--- config.mk ---
export PLATFORM = ihp-sg13g2
export DESIGN_NAME = timer_unit_counter_flat
export DESIGN_NICKNAME = d
export VERILOG_FILES = /design/src/rtl/timer_unit_counter_if.sv /design/src/rtl/timer_unit_counter.sv /design/src/flat_wrapper.sv
export SDC_FILE = /design/constraint.sdc
export NUM_CORES = 1
export LEC_CHECK = 0
export ABC_AREA = 1
export BUFFER_PORTS_ARGS = -buffer_cell sg13g2_buf_2
export CAP_MARGIN = 10
export CORE_ASPECT_RATIO = 1.4
export CORE_MARGIN = 18
export CORE_UTILIZATION = 47
export CTS_BUF_LIST = sg13g2_buf_16
export CTS_CLUSTER_SIZE = 4
export DETAILED_ROUTE_END_ITERATION = 12
export PLACE_DENSITY = 0.88
export SYNTH_ARGS = -nofsm -noshare
export SYNTH_HDL_FRONTEND = slang
export SYNTH_SLANG_ARGS = --single-unit
--- constraint.sdc ---
create_clock -name clk_i -period 1.4 [get_ports clk_i]
set_input_delay 0.07 -clock clk_i [delete_from_list [all_inputs] [get_ports clk_i]]
set_output_delay 0.07 -clock clk_i [all_outputs]
set_load 0.03 [all_outputs]
--- src/rtl/timer_unit_counter_if.sv ---
// timer_unit_counter_if: control, compare and status bundle between the timer
// control logic (master) and the timer-unit counter stage (slave).
interface timer_unit_counter_if #(
  parameter int WIDTH = 32
);
  logic             start_i;
  logic             stop_i;
  logic             clear_i;
  logic             oneshot_i;
  logic             tick_i;
  logic [WIDTH-1:0] cmp_i;
  logic [WIDTH-1:0] count_o;
  logic             running_o;
  logic             match_o;
  logic             done_o;

  modport master (
    output start_i, stop_i, clear_i, oneshot_i, tick_i, cmp_i,
    input  count_o, running_o, match_o, done_o
  );

  modport slave (
    input  start_i, stop_i, clear_i, oneshot_i, tick_i, cmp_i,
    output count_o, running_o, match_o, done_o
  );
endinterface

--- src/rtl/timer_unit_counter.sv ---
// timer_unit_counter: counter stage fed by the prescaler tick. It counts
// ticks in RUN and pulses match_o when the count equals the compare value.
// On a match it either reloads to zero (continuous) or stops in DONE
// (one-shot). One-shot support exists only when TIMER_UNIT_COUNTER_ONESHOT_EN
// is defined; otherwise the counter is always continuous and done_o is 0.
// Same-cycle priority: rst_i > clear_i > stop_i > start_i > tick_i.
module timer_unit_counter #(
  parameter int WIDTH = 32
) (
  input  logic clk_i,
  input  logic rst_i,
  timer_unit_counter_if.slave bus
);

  typedef enum logic [1:0] {IDLE, RUN, DONE} state_t;

  state_t           state_q;
  logic [WIDTH-1:0] count_q;
  logic [WIDTH-1:0] count_d;
  logic             match_q;
  logic             running_q;
  logic             hit;
  logic             oneshot_mode;

`ifdef TIMER_UNIT_COUNTER_ONESHOT_EN
  logic mode_q;
  logic done_q;
  assign oneshot_mode = mode_q;
  assign bus.done_o   = done_q;
`else
  logic unused_oneshot;
  assign unused_oneshot = bus.oneshot_i;
  assign oneshot_mode   = 1'b0;
  assign bus.done_o     = 1'b0;
`endif

  assign bus.count_o   = count_q;
  assign bus.running_o = running_q;
  assign bus.match_o   = match_q;

  // Compare against the live compare value and precompute the increment.
  always_comb begin
    hit     = (count_q == bus.cmp_i);
    count_d = count_q + WIDTH'(1);
  end

  // Single FSM block: state, count and all status outputs are registered.
  always_ff @(posedge clk_i or posedge rst_i) begin
    if (rst_i) begin
      state_q   <= IDLE;
      count_q   <= '0;
      match_q   <= 1'b0;
      running_q <= 1'b0;
`ifdef TIMER_UNIT_COUNTER_ONESHOT_EN
      mode_q    <= 1'b0;
      done_q    <= 1'b0;
`endif
    end else begin
      match_q <= 1'b0;
      if (bus.clear_i) begin
        count_q <= '0;
      end else begin
        case (state_q)
          IDLE: begin
            if (bus.start_i && !bus.stop_i) begin
              state_q   <= RUN;
              running_q <= 1'b1;
`ifdef TIMER_UNIT_COUNTER_ONESHOT_EN
              mode_q    <= bus.oneshot_i;
`endif
            end
          end
          RUN: begin
            if (bus.stop_i) begin
              state_q   <= IDLE;
              running_q <= 1'b0;
            end else if (bus.tick_i) begin
              if (hit) begin
                count_q <= '0;
                match_q <= 1'b1;
                if (oneshot_mode) begin
                  state_q   <= DONE;
                  running_q <= 1'b0;
`ifdef TIMER_UNIT_COUNTER_ONESHOT_EN
                  done_q    <= 1'b1;
`endif
                end
              end else begin
                count_q <= count_d;
              end
            end
          end
          DONE: begin
            if (bus.stop_i) begin
              state_q <= IDLE;
`ifdef TIMER_UNIT_COUNTER_ONESHOT_EN
              done_q  <= 1'b0;
`endif
            end else if (bus.start_i) begin
              state_q   <= RUN;
              running_q <= 1'b1;
`ifdef TIMER_UNIT_COUNTER_ONESHOT_EN
              done_q    <= 1'b0;
              mode_q    <= bus.oneshot_i;
`endif
            end
          end
          default: begin
            state_q   <= IDLE;
            running_q <= 1'b0;
          end
        endcase
      end
    end
  end

endmodule

--- src/flat_wrapper.sv ---
// flat-port wrapper written by rule: the top's interface ports become plain ports
module timer_unit_counter_flat 
#(
  parameter int WIDTH = 32
)
  (clk_i, rst_i, bus_start_i, bus_stop_i, bus_clear_i, bus_oneshot_i, bus_tick_i, bus_cmp_i, bus_count_o, bus_running_o, bus_match_o, bus_done_o);
  timer_unit_counter_if #(.WIDTH(WIDTH)) bus_i ();
  input  logic clk_i;
  input  logic rst_i;
  input wire logic [$bits(bus_i.start_i)-1:0] bus_start_i;
  input wire logic [$bits(bus_i.stop_i)-1:0] bus_stop_i;
  input wire logic [$bits(bus_i.clear_i)-1:0] bus_clear_i;
  input wire logic [$bits(bus_i.oneshot_i)-1:0] bus_oneshot_i;
  input wire logic [$bits(bus_i.tick_i)-1:0] bus_tick_i;
  input wire logic [$bits(bus_i.cmp_i)-1:0] bus_cmp_i;
  output wire logic [$bits(bus_i.count_o)-1:0] bus_count_o;
  output wire logic [$bits(bus_i.running_o)-1:0] bus_running_o;
  output wire logic [$bits(bus_i.match_o)-1:0] bus_match_o;
  output wire logic [$bits(bus_i.done_o)-1:0] bus_done_o;
  assign bus_i.start_i = bus_start_i;
  assign bus_i.stop_i = bus_stop_i;
  assign bus_i.clear_i = bus_clear_i;
  assign bus_i.oneshot_i = bus_oneshot_i;
  assign bus_i.tick_i = bus_tick_i;
  assign bus_i.cmp_i = bus_cmp_i;
  assign bus_count_o = bus_i.count_o;
  assign bus_running_o = bus_i.running_o;
  assign bus_match_o = bus_i.match_o;
  assign bus_done_o = bus_i.done_o;
  timer_unit_counter #(.WIDTH(WIDTH)) u_core (.clk_i(clk_i), .rst_i(rst_i), .bus(bus_i));
endmodule
---- Yosys cells after proc, flatten, opt, wreduce, memory -nomap -nowiden ----
Index checks and enable logic that the tools add are counted.
word-level totals
  register bits ........................... 36
  input port bits ......................... 39
  output and inout port bits .............. 35
  word-level logic and storage cells ...... 43
cells by class
  $add $sub $neg .......................... 1
  equality and inequality tests ........... 9
  mux-type cells .......................... 20
  bitwise gates (word level) .............. 1
  reductions and logical operators ........ 8
operators by type and width
  operator                                                          number
  32-bit two-way mux                                                5
  32-bit by 1-bit adder with 32-bit output (second input constant)  1
  32-bit == test                                                    1
  1-bit two-way mux                                                 9
  2-bit two-way mux                                                 4
  2-bit != test (second input constant)                             3
  2-bit case mux with 3 select lines                                1
  5-bit AND reduction                                               1
  2-bit by 1-bit != test with 1-bit output (second input constant)  2
  4-bit AND reduction                                               1
  2-bit nonzero test                                                2
  3-bit != test (second input constant)                             1
  1-bit case mux with 3 select lines                                1
  3-bit AND reduction                                               1
  2-bit by 1-bit == test with 1-bit output (second input constant)  1
  2-bit == test (second input constant)                             1
  2-bit logical NOT                                                 1
  1-bit logical AND                                                 1
  1-bit logical NOT                                                 1
  1-bit inverter                                                    1

---- Longest topological paths before layout ----
Gate-level depths: netlist of the first run.
  depth in word-level cells ............... 6
  depth in mapped cells ................... 12
  gate-level depth less buffers ........... 12

---- Worst setup path before layout of the first run ----
Ideal clock, no wire load.
  path type ............................... register -> register
  from .................................... reg u_core.count_q[3] (netlist: u_core.bus.count_o[3])
  to ...................................... reg u_core.count_q[31] (netlist: u_core.bus.count_o[31])
  library setup time ...................... 0.119 ns
  arrival ................................. 1.407 ns
  data required time ...................... 1.281 ns
  slack ................................... -0.126 ns
  stages on the path, launching flop included .. 12
  buffers on the path ..................... 0
  clock period less this slack ............ 1.526 ns
  cells stage by stage .................... dfrbpq_1 nand2_2 nor2_2 nand2_2 nor2b_2 nand4_1 nor3_2 nand4_1 nor3_2 nand2_1 nand2_1 nor2b_2
between the ends
  cells in the longest elaborated chain, start to end .. 6
  elaborated cells between the ends (all ways) .. 7
  classes of those cells .................. add/sub (1); eq/ne (1); mux (5)
RTL lines
  element                                                                            line                                                source
  start, declared                                                                    timer_unit_counter.sv:18                            logic [WIDTH-1:0] count_q;
  start signal, assigned                                                             timer_unit_counter.sv:89                            count_q <= count_d;
  32-bit by 1-bit adder with 32-bit output / 32-bit == test (equally long branches)  timer_unit_counter.sv:44, timer_unit_counter.sv:43
  32-bit two-way mux (*)                                                             timer_unit_counter.sv:78                            if (hit) begin
  32-bit two-way mux (*)                                                             timer_unit_counter.sv:77                            end else if (bus.tick_i) begin
  32-bit two-way mux (*)                                                             timer_unit_counter.sv:74                            if (bus.stop_i) begin
  32-bit two-way mux (*)                                                             timer_unit_counter.sv:63                            case (state_q)
  32-bit two-way mux (*)                                                             timer_unit_counter.sv:60                            if (bus.clear_i) begin
Every way passes the cells marked *; elsewhere a longest branch is shown, timed or not. The select of a mux whose other input is x is not followed.
A chain may end at the register's enable or synchronous reset.

---- Worst setup path after layout of the first run ----
  from .................................... reg u_core.count_q[12] (netlist: u_core.bus.count_o[12])
  to ...................................... reg u_core.count_q[31] (netlist: u_core.bus.count_o[31])
The elaborated chain is that of the path after synthesis.

==> run metrics, run 1 <==
area leader, netlist dfrbpq_1; hold_buf cts 0; Metal3 track demand over resource 12.0%; number of I/O pins 74; nets 461; Syn Nets 298; largest net degree at the start of global routing 9; WL/cell 27.6 um; Metal4 Use GR 2.57%; LEAKAGE 173 nW; worst hold path type in -> reg; R2R Path Start u_core.bus.count_o[12]; Crit Path Max Fanout 3; max-fanout violation count 0; drt drc 0; Worst EP required 1440 ps; chip height 140 um; antenna violations before repair 0; Worst setup startpoint u_core.bus.count_o[12]; Metal3 WL post-DR 3900 um; Mapped Area 0.00365 sq mm; Synth Register Bits 34; RSZ-0062 raised after global routing true; final setup fails 28; f_max 637 MHz; Max-cap violations 0; Peak VDD IR 0.00711 V; 1st-pass router iterations 4; Starting Density 48.4%; CTS buffer count 9; Final period util 112%; number of global-route vias before repair 2422; WS Path Type reg -> reg; Power Internal 2.46 mW; fin cells 427; Worst Hold Launch bus_stop_i; Arr. time, crit path 1610 ps; WL Metal4 1660 um; Metal2 Usage GRT 29.6%; Final HPWL DP 7870 um; Routed WL 11800 um; clock buffer depth 2; failing checks negative setup slack; net switching power 0.588 mW; Antenna Cells 0; Slew Limit Fails 0; root buffer cell buf_16; Syn. warnings 1; CTS Sinks 34; P&R area growth vs syn 53.8%; Final min period 1570 ps; startpoint class of the critical path register; busiest grt layer Metal2; initial DRC count 206; Worst-Skew Late Latency 160 ps; first-pass GRT wire length 17000 um; combinational power share 11.1%; Cells after Synth 259; Core Box Area 0.00754 sq mm; row count 27; Clock Skews 7.86 ps; Yosys cell types 25; post-synth top area share 45.6%; All-Layer GR Usage 10.3%; chip width 111 um; H-tree depth 3; PnR worst setup slack -170 ps; run status finished with violations; Routed Antenna Nets 0; synthesized area per cell 14.1 sq um; CTS tree done; via count 2594; Net Sw Frac 19.3%; top cells by area, synth dfrbpq_1 46%, inv_1 7.2%, nor2_1 6.6%, xor2_1 6.4%, nor3_1 6.2%; wl on Metal2 6210 um; Die ar. 0.0155 sq mm; fraction of layout cells with a size suffix above 1 38.2%; IO Port Bufs 71; PwrDens 543 mW/mm^2; gp weighted congestion 0.506; DR vias/cell 6.07; Clock Pin Slew Worst Setup and Hold Paths 20 ps; n_taps 0; Flop pwr share 45.7%; total grt overflow 0; crit end category register; placed insts 395; Placed Area 0.00484 sq mm; clock share of power 43.2%; register area share after synthesis 45.6%; worst slew pin tran 254 ps; final hold viol count 0; post-layout instance area 0.00562 sq mm; Max-slew headroom 89.9%
kinds of logic after synthesis:
| logic type | count (synthesis) | share of synthesized area [%] |
|---|---|---|
| other | 1 | 0.199 |
| and+or+nand+nor | 122 | 29.7 |
| xor gates and xnor gates | 25 | 9.94 |
| buffers and inverters | 52 | 7.95 |
| DFF | 34 | 45.6 |
| AOI/OAI and AO/OA | 25 | 6.65 |
flip-flops by register name, indices dropped and copies added, names as in the netlist:
signal and flops:
u_core.bus.count_o 32, u_core.bus.match_o 1, u_core.state_q 1
synth_stat cells, drive strengths merged:
master / count
a21oi: 9
a22oi: 9
and2: 1
and3: 1
buf: 3
dfrbpq: 34
inv: 49
nand2: 29
nand2b: 2
nand3: 5
nand3b: 2
nand4: 7
nor2: 35
nor2b: 6
nor3: 28
nor4: 6
o21ai: 7
tielo: 1
xnor2: 9
xor2: 16
power by group through the flow:
stage | Sequential (mW) | Clock (mW) | Combinational, mW
after floorplan | 1.45 | 0 | 0.102
after global placement | 1.41 | 0 | 0.282
after detailed placement | 1.41 | 0 | 0.289
after CTS | 1.39 | 1.31 | 0.317
after global routing | 1.40 | 1.37 | 0.363
final | 1.39 | 1.32 | 0.339
metrics by stage:
stage | power (mW) | hold WS [ps] | setup TNS [ps] | util (%) | worst slack, ps
floorplan | 1.55 | 147 | -424 | - | -106
global placement | 1.69 | 214 | -733 | 64.2 | -53.8
detailed placement | 1.70 | 215 | -1180 | 64.2 | -75.1
CTS | 3.02 | 33.7 | -216 | 72.1 | -56.1
global route | 3.13 | 23.7 | -4980 | 74.5 | -282
finish | 3.05 | 51.3 | -2010 | 74.5 | -170
final cells by class:
type	instances	area, sq um
Clock inverter	7	38.1
Sequential cell	34	1690
Inverter	49	274
Clock buffer	9	408
Fill cell	297	1930
Timing Repair Buffer	155	1360
Multi-Input combinational cell	172	1840
Tie cell	1	7.26
critical path, cell delays in order (launching register included):
cell and delay [ps]:
dfrbpq_1 210, nand2_1 110, nor3_2 140, nand4_1 180
nor3_2 130, nand4_1 180, buf_2 140, nor3_2 130
nand2_2 100, nand2_2 40, nor2b_2 90
cells in the final DEF (no fill, tap or decap):
cell type,netlist,routed
a21oi_1,9,5
a21oi_2,0,4
a22oi_1,9,9
and2_1,1,1
and3_1,1,1
buf_1,3,61
buf_16,0,9
buf_2,0,89
buf_4,0,1
buf_8,0,4
dfrbpq_1,34,20
dfrbpq_2,0,14
inv_1,48,52
inv_2,1,4
nand2_1,23,15
nand2_2,6,14
nand2b_1,2,1
nand2b_2,0,1
nand3_1,5,5
nand3b_1,2,2
nand4_1,7,7
nor2_1,33,26
nor2_2,2,9
nor2b_1,4,2
nor2b_2,2,4
nor3_1,25,21
nor3_2,3,7
nor4_1,6,3
nor4_2,0,3
o21ai_1,7,7
tielo,1,1
xnor2_1,9,9
xor2_1,16,16
path summary, 6_finish.rpt:
path	end	slack, ps	cells past startpoint
setup / recovery	u_core.bus.count_o[31]	-170	10
hold / removal	u_core.state_q[0]	50	2
setup reg to reg	u_core.bus.count_o[31]	-170	10
hold reg to reg	u_core.state_q[0]	320	2
max in group asynchronous	u_core.bus.count_o[4]	700	4
min in group asynchronous	u_core.bus.count_o[15]	250	2
timing repair:
| item | CTS | global route |
|---|---|---|
| setup endpoints to repair | 25 | 32 |
| gates resized for setup | 14 | 34 |
| setup buffers | 12 | 7 |
| pin swaps | 11 | 23 |
routing by layer:
metal	up-vias	part of all wire, %
Metal1	1195	-
Metal2	1196	53
Metal3	201	33
Metal4	2	14
Metal5	-	0.025
Note: power is estimated with default switching activity, not from simulation.
==> run 2, diff against run 1 <==
--- a/config.mk
+++ b/config.mk
@@ -5,7 +5,6 @@
 export SDC_FILE = /design/constraint.sdc
 export NUM_CORES = 1
 export LEC_CHECK = 0
-export ABC_AREA = 1
 export BUFFER_PORTS_ARGS = -buffer_cell sg13g2_buf_2
 export CAP_MARGIN = 10
 export CORE_ASPECT_RATIO = 1.4
==> run 2 against run 1 <==
  * Sequential power fell by 4%
  * Non-clock buffer count decreased by 28
  * Critical path type unchanged
  * The flow still finishes with violations (negative setup slack)
  * Area after synthesis shrank 1.1%
  * Worst setup slack better by 170 ps
  * Routed wire length shrank 24%
  * Critical path depth decreased by 2
  * Die area shrank 0.78%
  * Global-route usage is 2.1 points lower
==> run metrics, run 2 <==
run status finished with violations; failing checks negative setup slack; Power Internal 2.35 mW (-4.7%); Starting Density 48.2% (-0.22 points); Slowest cell on crit path dfrbpq_1; Synth Flop Type dfrbpq_1; most common cell in the netlist xnor2_1; final hold viol count 0 (unchanged); Largest register FFs 32 (unchanged); hold path depth 2 (unchanged); Synth Register Bits 34 (unchanged); most common cell after layout, fill and taps aside buf_2; area leader, netlist dfrbpq_1; Core Box Area 0.00750 sq mm (-0.65%); post-layout instance area 0.00518 sq mm (-7.7%); Mapped Area 0.00361 sq mm (-1.1%); Clock Skews 1.33 ps (-6.53 ps); combinational power share 5.3% (-5.8 points); WL/cell 25.4 um (-7.8%); max-fanout violation count 0 (unchanged); f_max 713 MHz (+12%); Clock Pin Slew Worst Setup and Hold Paths 20 ps (about the same); Worst Hold Launch bus_stop_i; Final HPWL DP 7030 um (-11%); PwrDens 535 mW/mm^2 (-1.4%); r2r setup slk -2 ps (+170 ps); post-synth top area share 46.1% (+0.50 points); Flop pwr share 48.3% (+2.6 points); chip width 110 um (-0.37%); Commonest cells post-synth 39 x xnor2_1, 34 x dfrbpq_1, 30 x nor2_1; chip height 140 um (-0.41%); number of I/O pins 74 (unchanged); gp weighted congestion 0.544 (+7.6%); WS Path Type reg -> reg; Peak VDD IR 0.00572 V (-20%); worst slew pin tran 233 ps (-21.7 ps); RSZ-0062 raised after global routing true; number of global-route vias before repair 1855 (-23%); largest net degree at the start of global routing 9 (unchanged); via count 1990 (-23%); Final min period 1400 ps (-167 ps); Routed WL 8970 um (-24%); crit end category register; total grt overflow 0 (unchanged); initial DRC count 134 (-35%); IO Port Bufs 71 (unchanged); root buffer cell buf_16; H-tree depth 3 (unchanged); most frequent cells in the layout 80 x buf_2, 43 x buf_1, 39 x xnor2_1; Worst setup startpoint u_core.bus.count_o[4]; Worst path depth 8 (-2); Cells after Synth 215 (-17%); setup TNS -2.22 ps (+2010 ps); peak per-stage delay on the critical path 220 ps (about the same); 1st-pass router iterations 4 (unchanged); Max-cap violations 0 (unchanged); startpoint class of the critical path register; hold_buf cts 0 (unchanged); clock share of power 46.5% (+3.3 points); Max-slew headroom 90.7% (+0.87 points); Power Total 2.78 mW (-9.0%); Worst EP required 1440 ps (about the same); row count 27 (unchanged); PnR worst setup slack -2.22 ps (+167 ps); CP top delay family simple AND/OR/NAND/NOR gates; R2R Path Start u_core.bus.count_o[4]; Slew Limit Fails 0 (unchanged); critical-path cell list and2_1 -> nand4_1 -> buf_2 -> nor4_1 -> buf_2 -> nand3_1 -> xor2_1 -> nor2_1; n_taps 0 (unchanged); Worst-Skew Late Latency 160 ps (about the same); Die ar. 0.0154 sq mm (-0.78%); Placed Area 0.00455 sq mm (-6.1%); CTS Sinks 34 (unchanged); Arr. time, crit path 1440 ps (-170 ps); clock buffer depth 2 (unchanged); CTS buffer count 9 (unchanged); fraction of layout cells with a size suffix above 1 31.7% (-6.4 points); Crit Path Max Fanout 4 (+1); P&R area growth vs syn 43.5%; net switching power 0.430 mW (-27%); CTS tree done; drt drc 0 (unchanged); Syn Nets 254 (-15%); Syn. warnings 1 (unchanged); Routed Antenna Nets 0 (unchanged); All-Layer GR Usage 8.19% (-2.1 points); first-pass GRT wire length 13100 um (-23%); antenna violations before repair 0 (unchanged); Antenna Cells 0 (unchanged); Yosys cell types 25 (unchanged); final setup fails 1 (-96%); Buf/Inv on CP 2 (+1); nets 387 (-16%); LEAKAGE 186 nW (+7.8%); Final period util 100% (-12 points); register area share after synthesis 46.1% (+0.50 points); most used cell, CP buf_2; top cells by area, synth dfrbpq_1 46%, xnor2_1 16%, xor2_1 8.0%, nor2_1 6.0%, nand4_1 5.4%; r2r worst-path depth 8 (-2); synthesized area per cell 16.8 sq um (+19%); DR vias/cell 5.64 (-7.2%); worst hold path type in -> reg; Net Sw Frac 15.5% (-3.8 points)
[run 2: changes by cell type in the layout (fill, tap and decap cells not counted), sizes merged, moves of 9 or more]
| cell | change |
|---|---|
| xnor2 | +30 |
| buf | -28 |
| nor3 | -25 |
| nand4 | +11 |
| nand2 | -15 |
| inv | -41 |
| a22oi | -9 |
[run 2: metal layers]
layer / GRT usage, % / wire length (um) / up-vias
Metal3: 9.89 / 3270 / 72
Metal5: 0 / 0 / -
Metal4: 0 / 449 / 0
Metal1: - / - / 1023
Metal2: 25.0 / 5250 / 895
[run 2: logic make-up after synthesis]
family | Yosys count | share of synthesized area [%]
mux | 1 | 0.502
simple gates | 94 | 23.6
other cells | 1 | 0.201
buf+inv | 13 | 2.41
compound gates | 13 | 3.52
flops | 34 | 46.1
xor+xnor | 59 | 23.7
[run 2: area by class of cell]
type | count | area, sq um
Inverter | 8 | 43.5
Timing Repair Buffer | 127 | 1110
Fill cell | 336 | 2310
Clock buffer | 9 | 408
Tie cell | 1 | 7.26
Clock inverter | 7 | 38.1
Multi-Input combinational cell | 167 | 1890
Sequential cell | 34 | 1690
[run 2: worst paths after layout]
kind	endpoint
setup reg to reg	u_core.bus.count_o[23]
min in group asynchronous	u_core.bus.count_o[0]
setup / recovery	u_core.bus.count_o[23]
hold reg to reg	u_core.state_q[0]
hold / removal	u_core.state_q[0]
max in group asynchronous	u_core.bus.count_o[29]
[run 2: through the flow]
stage	util, %	setup WS [ps]	std cells	hold WS, ps
floorplan	-	-49.2	215	147
global placement	60.7	41.1	324	219
detailed placement	60.7	-11.0	324	228
global route	69.2	-136	353	51.3
finish	69.2	-2.22	353	65.7
CTS	66.8	3.48	341	56.9
[run 2: power by group through the flow]
stage          Sequential, mW  Combinational [mW]  Clock (mW)
2_1_floorplan            1.36              0.0579           0
3_3_place_gp             1.35               0.137           0
3_5_place_dp             1.35               0.141           0
4_1_cts                  1.34               0.142        1.31
5_1_grt                  1.34               0.157        1.35
6_report                 1.34               0.146        1.29
[run 2: timing repair]
item / CTS / global route
endpoints found under the setup margin: 3 / 29
gates resized for setup: 1 / 16
pin swaps: 2 / 14
setup buffers: 1 / 12
cloned: 0 / 0
